**src/rtl/state_history_logger_if.sv**
```systemverilog
`default_nettype none
// ============================================================================
// Module   : state_history_logger_if
// Purpose  : Read-back port of the state history logger. The debug host
//            supplies an age index and receives the registered entry fields.
// Revision : 1.0 - initial release
// ============================================================================
interface state_history_logger_if #(
  parameter int BITS    = 8,
  parameter int DEPTH   = 8,
  parameter int TS_BITS = 16
);
  logic [$clog2(DEPTH)-1:0] iRdIdx;
  logic [BITS-1:0]          oRdState;
  logic [TS_BITS-1:0]       oRdDwell;
  logic                     oRdValid;

  // Debug host side: selects an entry, observes the result
  modport master (output iRdIdx, input oRdState, input oRdDwell, input oRdValid);
  // Logger side: serves the selected entry
  modport slave  (input iRdIdx, output oRdState, output oRdDwell, output oRdValid);
endinterface
`default_nettype wire

```
**src/rtl/state_history_logger.sv**
```systemverilog
`default_nettype none
// ============================================================================
// Module   : state_history_logger
// Purpose  : Records every change of a debug state bus into a circular
//            history of {state left, dwell cycles}; entries are read back by
//            age index through a registered read port.
// Revision : 1.0 - initial release
// ============================================================================
module state_history_logger #(
  parameter int BITS         = 8,
  parameter int DEPTH        = 8,
  parameter int TS_BITS      = 16,
  parameter int STOP_ON_FULL = 0
) (
  input  wire logic                     iClk,
  input  wire logic                     iRst_n,
  input  wire logic                     iClear,
  input  wire logic                     iEnable,
  input  wire logic                     iFreeze,
  input  wire logic [BITS-1:0]          iDbgSt,
  state_history_logger_if.slave         rd,
  output logic      [BITS-1:0]          current_state,
  output logic      [BITS-1:0]          prev_state,
  output logic      [$clog2(DEPTH):0]   oCount,
  output logic      [7:0]               oLost,
  output logic                          ochange
);

  localparam int IDX_W = $clog2(DEPTH);
  localparam int CNT_W = IDX_W + 1;
  localparam int ENT_W = BITS + TS_BITS;
  localparam logic [TS_BITS-1:0] DWELL_MAX = {TS_BITS{1'b1}};

  typedef enum logic [0:0] {
    ST_INIT = 1'b0,
    ST_RUN  = 1'b1
  } state_e;

  state_e               fsm_q, fsm_d;
  logic [BITS-1:0]      cur_q, cur_d;
  logic [BITS-1:0]      prev_q, prev_d;
  logic [TS_BITS-1:0]   dwell_q, dwell_d;
  logic [IDX_W-1:0]     wp_q, wp_d;
  logic [CNT_W-1:0]     count_q, count_d;
  logic [7:0]           lost_q, lost_d;
  logic                 change_q, change_d;
  logic                 wr_en;

  logic [ENT_W-1:0]     mem_q [DEPTH];
  logic                 rd_valid_q;
  logic [BITS-1:0]      rd_state_q;
  logic [TS_BITS-1:0]   rd_dwell_q;

  logic [IDX_W-1:0]     rd_slot;
  logic                 rd_hit;
  logic [7:0]           lost_inc;

  assign rd_slot  = wp_q - IDX_W'(1) - rd.iRdIdx;
  assign rd_hit   = {1'b0, rd.iRdIdx} < count_q;
  assign lost_inc = (lost_q == 8'hFF) ? lost_q : lost_q + 8'd1;

  // Next-state logic: FSM, state tracking, dwell and history bookkeeping
  always_comb begin
    fsm_d    = fsm_q;
    cur_d    = cur_q;
    prev_d   = prev_q;
    dwell_d  = dwell_q;
    wp_d     = wp_q;
    count_d  = count_q;
    lost_d   = lost_q;
    change_d = change_q;
    wr_en    = 1'b0;
    if (!iClear) begin
      fsm_d    = ST_INIT;
      cur_d    = '0;
      prev_d   = '0;
      dwell_d  = '0;
      wp_d     = '0;
      count_d  = '0;
      lost_d   = '0;
      change_d = 1'b0;
    end else if (iEnable) begin
      case (fsm_q)
        ST_INIT: begin
          // First enabled edge only captures the starting state
          cur_d   = iDbgSt;
          dwell_d = TS_BITS'(1);
          fsm_d   = ST_RUN;
        end
        ST_RUN: begin
          if (iDbgSt == cur_q) begin
            if (dwell_q != DWELL_MAX) dwell_d = dwell_q + TS_BITS'(1);
          end else begin
            prev_d   = cur_q;
            cur_d    = iDbgSt;
            dwell_d  = TS_BITS'(1);
            change_d = 1'b1;
            if (iFreeze) begin
              lost_d = lost_inc;
            end else if (count_q < CNT_W'(DEPTH)) begin
              wr_en   = 1'b1;
              wp_d    = wp_q + IDX_W'(1);
              count_d = count_q + CNT_W'(1);
            end else if (STOP_ON_FULL == 0) begin
              // Full and wrapping: the oldest entry is overwritten
              wr_en  = 1'b1;
              wp_d   = wp_q + IDX_W'(1);
              lost_d = lost_inc;
            end else begin
              lost_d = lost_inc;
            end
          end
        end
        default: fsm_d = ST_INIT;
      endcase
    end
  end

  // Control and status registers
  always_ff @(posedge iClk or negedge iRst_n) begin
    if (!iRst_n) begin
      fsm_q    <= ST_INIT;
      cur_q    <= '0;
      prev_q   <= '0;
      dwell_q  <= '0;
      wp_q     <= '0;
      count_q  <= '0;
      lost_q   <= '0;
      change_q <= 1'b0;
    end else begin
      fsm_q    <= fsm_d;
      cur_q    <= cur_d;
      prev_q   <= prev_d;
      dwell_q  <= dwell_d;
      wp_q     <= wp_d;
      count_q  <= count_d;
      lost_q   <= lost_d;
      change_q <= change_d;
    end
  end

  // History storage; contents are qualified by the valid count, not reset
  always_ff @(posedge iClk) begin
    if (wr_en) mem_q[wp_q] <= {cur_q, dwell_q};
  end

  // Registered read port; sees memory before any same-edge write
  always_ff @(posedge iClk or negedge iRst_n) begin
    if (!iRst_n) begin
      rd_valid_q <= 1'b0;
      rd_state_q <= '0;
      rd_dwell_q <= '0;
    end else if (iEnable) begin
      rd_valid_q <= rd_hit;
      if (rd_hit) begin
        {rd_state_q, rd_dwell_q} <= mem_q[rd_slot];
      end else begin
        rd_state_q <= '0;
        rd_dwell_q <= '0;
      end
    end
  end

  assign current_state = cur_q;
  assign prev_state    = prev_q;
  assign oCount        = count_q;
  assign oLost         = lost_q;
  assign ochange       = change_q;
  assign rd.oRdValid   = rd_valid_q;
  assign rd.oRdState   = rd_state_q;
  assign rd.oRdDwell   = rd_dwell_q;

endmodule
`default_nettype wire

```
**src/flat_wrapper.sv**
```systemverilog
// flat-port wrapper written by rule: the top's interface ports become plain ports
module state_history_logger_flat 
#(
  parameter int BITS         = 8,
  parameter int DEPTH        = 8,
  parameter int TS_BITS      = 16,
  parameter int STOP_ON_FULL = 0
)
  (iClk, iRst_n, iClear, iEnable, iFreeze, iDbgSt, current_state, prev_state, oCount, oLost, ochange, rd_iRdIdx, rd_oRdState, rd_oRdDwell, rd_oRdValid);
  state_history_logger_if #(.BITS(BITS), .DEPTH(DEPTH), .TS_BITS(TS_BITS)) rd_i ();
  input  wire logic iClk;
  input  wire logic iRst_n;
  input  wire logic iClear;
  input  wire logic iEnable;
  input  wire logic iFreeze;
  input  wire logic [BITS-1:0] iDbgSt;
  output logic      [BITS-1:0] current_state;
  output logic      [BITS-1:0] prev_state;
  output logic      [$clog2(DEPTH):0] oCount;
  output logic      [7:0] oLost;
  output logic ochange;
  input wire logic [$bits(rd_i.iRdIdx)-1:0] rd_iRdIdx;
  output wire logic [$bits(rd_i.oRdState)-1:0] rd_oRdState;
  output wire logic [$bits(rd_i.oRdDwell)-1:0] rd_oRdDwell;
  output wire logic [$bits(rd_i.oRdValid)-1:0] rd_oRdValid;
  assign rd_i.iRdIdx = rd_iRdIdx;
  assign rd_oRdState = rd_i.oRdState;
  assign rd_oRdDwell = rd_i.oRdDwell;
  assign rd_oRdValid = rd_i.oRdValid;
  state_history_logger #(.BITS(BITS), .DEPTH(DEPTH), .TS_BITS(TS_BITS), .STOP_ON_FULL(STOP_ON_FULL)) u_core (.iClk(iClk), .iRst_n(iRst_n), .iClear(iClear), .iEnable(iEnable), .iFreeze(iFreeze), .iDbgSt(iDbgSt), .rd(rd_i), .current_state(current_state), .prev_state(prev_state), .oCount(oCount), .oLost(oLost), .ochange(ochange));
endmodule
```
**config.mk**
```make
export PLATFORM = asap7
export DESIGN_NAME = state_history_logger_flat
export DESIGN_NICKNAME = d
export VERILOG_FILES = /design/src/rtl/state_history_logger_if.sv /design/src/rtl/state_history_logger.sv /design/src/flat_wrapper.sv
export SDC_FILE = /design/constraint.sdc
export NUM_CORES = 1
export LEC_CHECK = 0
export BUFFER_PORTS_ARGS = -buffer_cell BUFx4_ASAP7_75t_R
export CAP_MARGIN = 10
export CORE_ASPECT_RATIO = 0.8
export CORE_UTILIZATION = 48
export CORNER = TC
export CTS_CLUSTER_DIAMETER = 20
export CTS_CLUSTER_SIZE = 12
export DETAILED_ROUTE_END_ITERATION = 10
export PLACE_DENSITY = 0.78
export SYNTH_ARGS = -nofsm -noshare
export SYNTH_HDL_FRONTEND = slang
export SYNTH_SLANG_ARGS = --single-unit
```
**constraint.sdc**
```tcl
# times in ps, capacitances in fF
create_clock -name iClk -period 1202 [get_ports iClk]
set_clock_uncertainty 10 [all_clocks]
set_input_delay 180.3 -clock iClk [delete_from_list [all_inputs] [get_ports iClk]]
set_output_delay 180.3 -clock iClk [all_outputs]
set_load 3 [all_outputs]
```
==> impl_metrics.env, run 1 <==
export IMPL_status="finished, final reports clean"
export IMPL_postRouteAntennaNets=0
export IMPL_grt_pass1_wl_um=5960
export IMPL_p_leak_nw=187
export IMPL_worstHoldEndpoint="u_core.mem_q[3][9]"
export IMPL_coreArea_um2=378
export IMPL_dp_cells=1507
export IMPL_required_ps=1267
export IMPL_post_dp_cell_area_um2=192
export IMPL_critPathBufInv=2
export IMPL_n_antenna_cell=0
export IMPL_cts_sinks=266
export IMPL_cap_violations=0
export IMPL_fin_crit_ps=534
export IMPL_yosysSeqAreaShare_pct=45.5
export IMPL_dp_worst_setup_slack_ps=576
export IMPL_reg2reg_from="u_core.current_state[7]"
export IMPL_die_area_um2=468
export IMPL_cts_resized=0
export IMPL_tightestPinTransition_ps=255
export IMPL_grt_pass1_vias=10994
export IMPL_drive_gt1_share_pct=34.6
export IMPL_grt_start_max_net_pins=143
export IMPL_reg2reg_slack_ps=683
export IMPL_final_cell_mix="192 x DFFHQNx1, 182 x NAND2x1, 132 x AND2x2, 126 x OA21x2, 119 x INVx1"
export IMPL_worstPathMaxFanout=23
export IMPL_vias_per_cell=7.91
export IMPL_maxSlewHeadroom_pct=20.2
export IMPL_start_util_pct=48.9
export IMPL_die_w_um=23.9
export IMPL_cts_tree="built"
export IMPL_path_delay_family="simple AND/OR/NAND/NOR gates"
export IMPL_final_area_um2=202
export IMPL_first_iter_violations=303
export IMPL_crit_slowest_cell="OR3x1"
export IMPL_period_share_pct=44.4
export IMPL_cts_made_buffers=26
export IMPL_ios=70
export IMPL_synth_distinct_cells=34
export IMPL_cts_hold_buf=0
export IMPL_final_nets=1425
export IMPL_finalHoldViolCount=0
export IMPL_powerDensity_nw_per_um2=2930
export IMPL_area_growth_pct=9.59
export IMPL_slowest_delay_ps=105
export IMPL_drt_wl_total_um=3830
export IMPL_final_common_cell="DFFHQNx1"
export IMPL_setup_viol=0
export IMPL_hp_class="reg -> reg"
export IMPL_dieHeight_um=19.5
export IMPL_grtUsageTotal_pct=9.86
export IMPL_rsz0062_at_grt="false"
export IMPL_drt_pass1_iterations=4
export IMPL_wl_per_cell_um=2.47
export IMPL_place_hpwl_um=2310
export IMPL_hold_path_depth=1
export IMPL_cts_setup_buffers=0
export IMPL_clockRootBuffer="BUFx8"
export IMPL_row_count=64
export IMPL_insertion_delay_ps=96
export IMPL_ir_drop_mv=1.57
export IMPL_worstHoldStart="u_core.mem_q[3][9]"
export IMPL_netlist_area_um2=185
export IMPL_setup_ws_ps=668
export IMPL_grt_overflow=0
export IMPL_port_buffers=69
export IMPL_route_detailed_drc=0
export IMPL_crit_chain="BUFx4 -> XNOR2x2 -> OR4x1 -> OAI21x1 -> OR3x1 -> BUFx3 -> OA21x2"
export IMPL_syn_avg_cell_area_um2=0.139
export IMPL_startpoint_type="primary input"
export IMPL_yosysWarningCount=1
export IMPL_finalSetupTns_ps=0
export IMPL_r2r_end="u_core.mem_q[3][20]"
export IMPL_htree_num_levels=1
export IMPL_final_cells=1554
export IMPL_crit_type="in -> reg"
export IMPL_clock_fmax_mhz=1870
export IMPL_ys_ff_latch=266
export IMPL_cp_arrival_ps=599
export IMPL_place_gp_congestion=0.550
export IMPL_rr_worst_depth=6
export IMPL_cts_clk_slew_worst_paths_ps=13
export IMPL_totalPowerFinal_w=0.000592
export IMPL_drv_slew=0
export IMPL_cp_end_kind="flip-flop"
export IMPL_synth_cells=1328
export IMPL_vias=12290
export IMPL_clockBufferDepth=3
==> final cells by class <==
cell class / instances / area (um^2)
fillers: 1850 / 175
multi-input cells: 839 / 87.9
flip-flops and latches: 266 / 84.0
clock buffers: 45 / 9.54
repair buffers: 82 / 8.70
inverters: 119 / 5.21
well taps: 128 / 3.73
tie cells: 74 / 3.24
clock inverters: 1 / 0.146
==> metal layers <==
metal | share of wire, % | wire, um | GRT usage [%]
M7 | 0 | 0 | 0
M6 | 0 | 0 | 0
M3 | 46 | 1760 | 18.5
M4 | 12 | 442 | 2.39
M5 | 2.8 | 106 | 1.86
M2 | 40 | 1530 | 25.6
==> logic make-up after synthesis <==
group / Yosys count / synth area share [%]
buffers and inverters: 222 / 6.93
xor gates and xnor gates: 18 / 1.56
and+or+nand+nor: 437 / 21.0
other: 1 / 0.0237
AOI/OAI and AO/OA: 381 / 24.7
adders and majority gates: 3 / 0.253
DFF: 266 / 45.5
==> where the power goes <==
group | internal [W] | total (W) | switching, W | leakage (nW)
registers | 0.000253 | 0.000261 | 0.00000740 | 52.1
clock network | 0.000159 | 0.000262 | 0.000103 | 14.4
logic | 0.0000324 | 0.0000693 | 0.0000367 | 120
total | 0.000445 | 0.000592 | 0.000147 | 187
==> sequential cells by signal (all words and copies together), names as in the netlist <==
name / count
u_core.rd.oRdDwell: 16
u_core.dwell_q: 16
u_core.oLost: 8
u_core.rd.oRdState: 8
u_core.fsm_q: 1
u_core.wp_q: 3
u_core.oCount: 4
u_core.ochange: 1
u_core.current_state: 8
u_core.mem_q: 192
u_core.rd.oRdValid: 1
u_core.prev_state: 8
==> stage by stage <==
| stage | hold WS, ps | util (%) |
|---|---|---|
| floorplan | 40.7 | - |
| global placement | 42.0 | 50.9 |
| detailed placement | 42.4 | 50.9 |
| CTS | 42.5 | 53.5 |
| global route | 43.4 | 53.6 |
| finish | 42.4 | 53.6 |
==> synth_stat cells, drive strengths merged <==
cell / count / area share [%]
AOI22: 1 / 0.079
AND4: 2 / 0.11
AOI221: 1 / 0.11
AND2: 132 / 6.3
BUF: 103 / 4.1
DFFHQN: 192 / 30
XOR2: 1 / 0.087
OR3: 67 / 3.2
OR2: 15 / 0.71
MAJ: 2 / 0.14
OA211: 72 / 4.5
NAND2: 182 / 8.6
OAI21: 5 / 0.32
AO32: 32 / 2.0
AOI211: 48 / 4.5
OR5: 2 / 0.13
XNOR2: 17 / 1.5
AND3: 10 / 0.47
NOR2: 9 / 0.43
NOR3: 3 / 0.26
AND5: 3 / 0.19
DFFASRHQN: 74 / 15
OR4: 11 / 0.61
OAI22: 12 / 0.95
INV: 119 / 2.8
OA21: 126 / 7.0
FA: 1 / 0.11
AOI21: 76 / 4.8
AO21: 8 / 0.38
TIEHI: 1 / 0.024
NAND3: 1 / 0.087
==> worst max path at each step <==
stage / startpoint / cells past startpoint / endpoint / slack (ps)
final: iDbgSt[5] / 7 / u_core.mem_q[3][20] / 668
after global routing: iDbgSt[5] / 7 / u_core.mem_q[3][17] / 660
after CTS: iDbgSt[5] / 7 / u_core.mem_q[3][21] / 675
after detailed placement: iDbgSt[5] / 7 / u_core.mem_q[3][17] / 576
after global placement: iDbgSt[5] / 7 / u_core.mem_q[3][20] / 582
after floorplan: iDbgSt[0] / 7 / u_core.dwell_q[10] / 724
No activity file was read; power rests on OpenSTA's default activity.
==> run 2: changes to the inputs <==
--- a/config.mk
+++ b/config.mk
@@ -5,6 +5,7 @@
 export SDC_FILE = /design/constraint.sdc
 export NUM_CORES = 1
 export LEC_CHECK = 0
+export ABC_AREA = 1
 export BUFFER_PORTS_ARGS = -buffer_cell BUFx4_ASAP7_75t_R
 export CAP_MARGIN = 10
 export CORE_ASPECT_RATIO = 0.8
==> constraint.sdc (replaced) <==
# times in ps, capacitances in fF
create_clock -name iClk -period 540 [get_ports iClk]
set_clock_uncertainty 10 [all_clocks]
set_input_delay 81 -clock iClk [delete_from_list [all_inputs] [get_ports iClk]]
set_output_delay 81 -clock iClk [all_outputs]
set_load 3 [all_outputs]
==> run 2 against run 1 <==
  * Power grew to 2.6 times the previous value
  * Non-clock buffer count is 14 higher
  * Global-route usage is 0.18 points higher
  * Wire length is 23% higher
  * Via count is 23% higher
  * Die area is 21% higher
  * First-iteration DRC count is 29% lower
  * Clock power is 120% higher
  * Critical path type is now reg -> reg
==> impl_metrics.env, run 2 <==
export IMPL_postRouteAntennaNets=0
export IMPL_cts_clk_slew_worst_paths_ps=13
export IMPL_syn_avg_cell_area_um2=0.128
export IMPL_synth_cells=1783
export IMPL_grt_pass1_vias=14059
export IMPL_rsz0062_at_grt="false"
export IMPL_cts_sinks=266
export IMPL_area_growth_pct=6.85
export IMPL_die_w_um=26.4
export IMPL_finalCoreUtilization_pct=52.3
export IMPL_tightestPinTransition_ps=241
export IMPL_wl_m3_um=2290
export IMPL_n_antenna_cell=0
export IMPL_port_buffers=69
export IMPL_startpoint_type="flip-flop"
export IMPL_finalHoldViolCount=0
export IMPL_top_register="u_core.mem_q"
export IMPL_synthSimpleGateAreaFrac_pct=26.8
export IMPL_ys_ff_latch=266
export IMPL_dieHeight_um=21.5
export IMPL_place_hpwl_um=2840
export IMPL_required_ps=598
export IMPL_setup_viol=0
export IMPL_seq_area_um2=84.0
export IMPL_die_area_um2=567
export IMPL_drive_gt1_share_pct=14.3
export IMPL_row_count=71
export IMPL_grt_pass1_wl_um=7400
export IMPL_setup_ws_ps=97.0
export IMPL_synthFlopType="DFFHQNx1"
export IMPL_fin_crit_ps=443
export IMPL_dp_worst_setup_slack_ps=106
export IMPL_cp_arrival_ps=501
export IMPL_largest_reg_flops=192
export IMPL_ir_drop_mv=2.60
export IMPL_grtUsageTotal_pct=10.0
export IMPL_synth_comb_area_leader="simple AND/OR/NAND/NOR gates"
export IMPL_final_cell_mix="281 x INVx1, 192 x DFFHQNx1, 189 x NOR2x1, 156 x AOI21x1, 150 x NOR3x1"
export IMPL_p_leak_nw=201
export IMPL_yosysWarningCount=1
export IMPL_netlist_area_um2=228
export IMPL_vias_per_cell=7.56
export IMPL_synth_area_leaders="DFFHQNx1 25%, DFFASRHQNx1 12%, NOR3x1 11%, AOI21x1 8.0%, NOR2x1 7.3%"
export IMPL_yosysMostFrequentCell="INVx1"
export IMPL_synth_top_cell_area_share_pct=24.6
export IMPL_cts_tree="built"
export IMPL_start_util_pct=48.9
export IMPL_wl_m4_um=546
export IMPL_clockRootBuffer="BUFx8"
export IMPL_fillers=2245
export IMPL_synth_xor_area_share_pct=2.04
export IMPL_coreArea_um2=466
export IMPL_drt_pass1_iterations=4
export IMPL_wl_per_cell_um=2.35
export IMPL_grt_start_max_net_pins=73
export IMPL_final_common_cell="INVx1"
export IMPL_synth_fa_ha_area_share_pct=0.0895
export IMPL_synthTopCellsByCount="286 x INVx1, 192 x DFFHQNx1, 189 x NOR2x1"
export IMPL_cts_setup_buffers=0
export IMPL_yosysSeqAreaShare_pct=36.9
export IMPL_clockBufferDepth=3
export IMPL_crit_type="reg -> reg"
export IMPL_drv_slew=0
export IMPL_first_iter_violations=215
export IMPL_htree_num_levels=1
export IMPL_hp_class="in -> async"
export IMPL_powerDensity_nw_per_um2=6220
export IMPL_route_detailed_drc=0
export IMPL_synth_compound_area_share_pct=23.6
export IMPL_totalPowerFinal_w=0.00151
export IMPL_cap_violations=0
export IMPL_insertion_delay_ps=94
export IMPL_period_share_pct=82.0
export IMPL_wirelength_m2_um=1770
export IMPL_ios=70
export IMPL_synth_distinct_cells=33
export IMPL_cp_end_kind="flip-flop"
export IMPL_maxSlewHeadroom_pct=24.8
export IMPL_grt_overflow=0
export IMPL_status="finished, final reports clean"
export IMPL_drt_wl_total_um=4710
export IMPL_final_nets=1859
export IMPL_async_flop_share_pct=27.8
export IMPL_vias=15120
export IMPL_synth_top_area_cell="DFFHQNx1"
export IMPL_worstPathMaxFanout=29
export IMPL_place_gp_congestion=0.559
export IMPL_clock_fmax_mhz=2260
export IMPL_cts_made_buffers=26
export IMPL_finalSetupTns_ps=0
export IMPL_multi_input_area_um2=120
## run 2: changes by cell type after synthesis, sizes merged, moves of 52 or more
cell / previous run / this run
AOI21: 76 / 156
INV: 119 / 288
NOR3: 3 / 150
AND2: 132 / 8
OA21: 126 / 74
NOR2: 9 / 191
OAI21: 5 / 126
AO21: 8 / 135
OA211: 72 / 0
## run 2: layout make-up
type,instances,area share (%)
Multi-Input combinational cell,1090,49.1
Tap cell,142,1.70
Timing Repair Buffer,96,4.14
Inverter,288,5.23
Clock buffer,44,3.88
Clock inverter,1,0.0599
Tie cell,74,1.33
Sequential cell,266,34.5
## run 2: cells by family (layout without fill, tap and decap cells)
group,after synthesis,after routing
flops,266,266
xor+xnor,29,29
fa+ha+maj,1,1
compound gates,502,502
simple gates,558,558
buf+inv,426,429
other cells,1,74
## run 2: power by group
group          leakage, nW  internal (W)  switching [W]
registers             53.1      0.000591      0.0000278
clock network         14.4      0.000353       0.000233
logic                  134      0.000129       0.000181
total                  201       0.00107       0.000441
## run 2: worst max-delay path, cell delays in order, from the launching register on
cell	delay [ps]
DFFASRHQNx1	95
NOR2x1	39
FAx1	74
INVx2	58
BUFx6f	47
OA21x2	29
OA21x2	23
OAI21x1	11
OAI21x1	19
## run 2: stage by stage
stage,hold WS [ps],area (um^2),std cells
detailed placement,52.9,234,1955
floorplan,49.8,231,1856
global placement,52.5,234,1955
CTS,5.91,244,2000
global route,9.86,244,2001
finish,8.13,244,2001
## run 2: worst paths after layout
path,from,endpoint,slack (ps),cells after the start
max,u_core.wp_q[0],u_core.rd.oRdDwell[14],97,8
min,iRst_n,u_core.rd.oRdDwell[5],8,2
max reg2reg,u_core.wp_q[0],u_core.rd.oRdDwell[14],97,8
min reg2reg,u_core.dwell_q[13],u_core.mem_q[2][13],49,1
max in group asynchronous,iRst_n,u_core.prev_state[4],372,3
min in group iClk,iDbgSt[6],u_core.current_state[6],17,4
## run 2: metal layers
| metal | vias to the layer above | GRT usage [%] | share of wire [%] |
|---|---|---|---|
| M7 | - | 0 | 0 |
| M6 | 0 | 0 | 0 |
| M5 | 0 | 1.41 | 2.2 |
| M4 | 90 | 1.94 | 12 |
| M3 | 929 | 20.7 | 49 |
| M2 | 8391 | 24.7 | 37 |
| M1 | 5710 | - | - |
## run 2: timing repair
item	4_1_cts	5_1_grt
setup endpoints to repair	0	0
gates resized for setup	0	0
hold endpoints to repair	0	3
hold buffers	0	1
==> run 3: changes to the inputs <==
==> constraint.sdc (replaced) <==
# times in ps, capacitances in fF
create_clock -name iClk -period 418 [get_ports iClk]
set_clock_uncertainty 10 [all_clocks]
set_input_delay 62.7 -clock iClk [delete_from_list [all_inputs] [get_ports iClk]]
set_output_delay 62.7 -clock iClk [all_outputs]
set_load 3 [all_outputs]
==> run 3 against run 2 <==
  * Combinational power increased by 33%
  * Sequential power rose by 29%
  * Sequential cell count unchanged
  * Sequential share of layout area decreased by 0.75 points
  * Register-to-register slack got worse by 69 ps
  * Worst setup slack worse by 69 ps
  * Critical path type unchanged
  * Non-clock buffer count is 55 higher
==> impl_metrics.env, run 3 (synthesized netlist as in run 2, its figures left out) <==
export IMPL_htree_num_levels=1
export IMPL_grtUsageTotal_pct=9.90
export IMPL_vias=15236
export IMPL_rsz0062_at_grt="false"
export IMPL_globalRoute_busiestLayer="M2"
export IMPL_n_antenna_cell=0
export IMPL_ios=70
export IMPL_tightestPinTransition_ps=298
export IMPL_final_cell_mix="281 x INVx1, 192 x DFFHQNx1, 189 x NOR2x1, 156 x AOI21x1, 150 x NOR3x1"
export IMPL_port_buffers=69
export IMPL_grt_overflow=0
export IMPL_drt_wl_total_um=4680
export IMPL_period_share_pct=93.2
export IMPL_powerDensity_nw_per_um2=7880
export IMPL_drv_slew=0
export IMPL_grt_start_max_net_pins=73
export IMPL_route_detailed_drc=0
export IMPL_largest_reg_flops=192
export IMPL_place_gp_congestion=0.567
export IMPL_cp_arrival_ps=459
export IMPL_setup_viol=0
export IMPL_finalHoldViolCount=0
export IMPL_cts_tree="built"
export IMPL_top_register="u_core.mem_q"
export IMPL_die_w_um=26.4
export IMPL_die_area_um2=567
export IMPL_row_count=71
export IMPL_first_iter_violations=185
export IMPL_clock_fmax_mhz=2570
export IMPL_coreArea_um2=466
export IMPL_final_area_um2=249
export IMPL_clockRootBuffer="BUFx8"
export IMPL_fin_crit_ps=390
export IMPL_insertion_delay_ps=97
export IMPL_wl_per_cell_um=2.28
export IMPL_clockBufferDepth=3
export IMPL_grt_m2_usage_pct=24.3
export IMPL_post_dp_cell_area_um2=238
export IMPL_area_growth_pct=9.23
export IMPL_grt_pass1_vias=13889
export IMPL_cts_made_buffers=26
export IMPL_dieHeight_um=21.5
export IMPL_grt_pass1_wl_um=7300
export IMPL_status="finished, final reports clean"
export IMPL_crit_type="reg -> reg"
export IMPL_worstPathMaxFanout=14
export IMPL_start_util_pct=48.9
export IMPL_use_m3_pct=20.7
export IMPL_finalSetupTns_ps=0
export IMPL_final_common_cell="INVx1"
export IMPL_final_nets=1914
export IMPL_reg2reg_slack_ps=28
export IMPL_ir_drop_mv=3.58
export IMPL_cts_clk_slew_worst_paths_ps=13
export IMPL_drt_pass1_iterations=4
export IMPL_cap_violations=0
export IMPL_postRouteAntennaNets=0
export IMPL_vias_per_cell=7.42
export IMPL_hp_class="in -> async"
export IMPL_cp_end_kind="flip-flop"
export IMPL_startpoint_type="flip-flop"
export IMPL_drive_gt1_share_pct=16.6
export IMPL_cts_sinks=266
export IMPL_p_leak_nw=212
export IMPL_required_ps=488
export IMPL_fillers=2263
export IMPL_place_hpwl_um=3060
export IMPL_maxSlewHeadroom_pct=6.97
export IMPL_grtUsagem4_pct=1.81
[run 3: cell types whose count changed in the layout (fill, tap and decap cells not counted), sizes merged]
cell	change
BUF	+53
CKINVDC	+1
INV	-1
[run 3: path summary, 6_finish.rpt]
check	cells past startpoint	end	from
worst max-delay path	9	u_core.dwell_q[11]	u_core.dwell_q[0]
worst max register to register	9	u_core.dwell_q[11]	u_core.dwell_q[0]
min in group iClk	4	u_core.wp_q[2]	iFreeze
worst min-delay path	3	u_core.dwell_q[4]	iRst_n
max in group asynchronous	4	u_core.dwell_q[6]	iRst_n
worst min register to register	1	u_core.mem_q[2][13]	u_core.dwell_q[13]
[run 3: per-stage QoR]
step	hold slack (ps)	cells	setup WS (ps)	total power, W	util, %
floorplan	31.5	1856	39.4	0.00117	-
global placement	54.1	1998	35.9	0.00122	51.2
global route	9.34	2054	13.7	0.00201	53.5
detailed placement	53.4	1998	34.6	0.00122	51.2
CTS	7.77	2054	33.3	0.00196	53.5
finish	7.59	2054	28.3	0.00196	53.5
[run 3: where the power goes]
part | internal, W | switching, W
Combinational | 0.000174 | 0.000239
Sequential | 0.000763 | 0.0000336
Clock | 0.000452 | 0.000301
[run 3: area by class of cell]
type | count | area (um^2) | share of cell area (%)
clock buffers | 42 | 9.32 | 3.74
tie cells | 74 | 3.24 | 1.30
repair buffers | 151 | 15.5 | 6.22
flip-flops and latches | 266 | 84.0 | 33.8
multi-input cells | 1090 | 120 | 48.1
clock inverters | 1 | 0.321 | 0.129
inverters | 288 | 12.7 | 5.12
well taps | 142 | 4.14 | 1.66
[run 3: critical path: stages, from the launching register on]
cell,delay (ps)
DFFASRHQNx1,67
NOR2x2,22
NAND2x1,35
NOR2x1,38
NAND2x1,34
NOR2x1,27
NAND2x1,27
OAI21x1,56
NAND2x1,34
OAI21x1,16
[run 3: what timing repair did]
item / 4_1_cts / 5_1_grt
gates resized for setup: 0 / 0
hold buffers: 13 / 0
setup endpoints to repair: 0 / 0
setup buffers: 0 / 0
endpoints found under the hold margin: 63 / 0
[run 3: metal layers]
| layer | part of all wire, % | vias up | wire length, um |
|---|---|---|---|
| M6 | 0 | 0 | 0 |
| M7 | 0 | - | 0 |
| M1 | - | 5818 | - |
| M2 | 37 | 8435 | 1750 |
| M3 | 50 | 892 | 2330 |
| M4 | 11 | 91 | 517 |
| M5 | 1.8 | 0 | 82 |
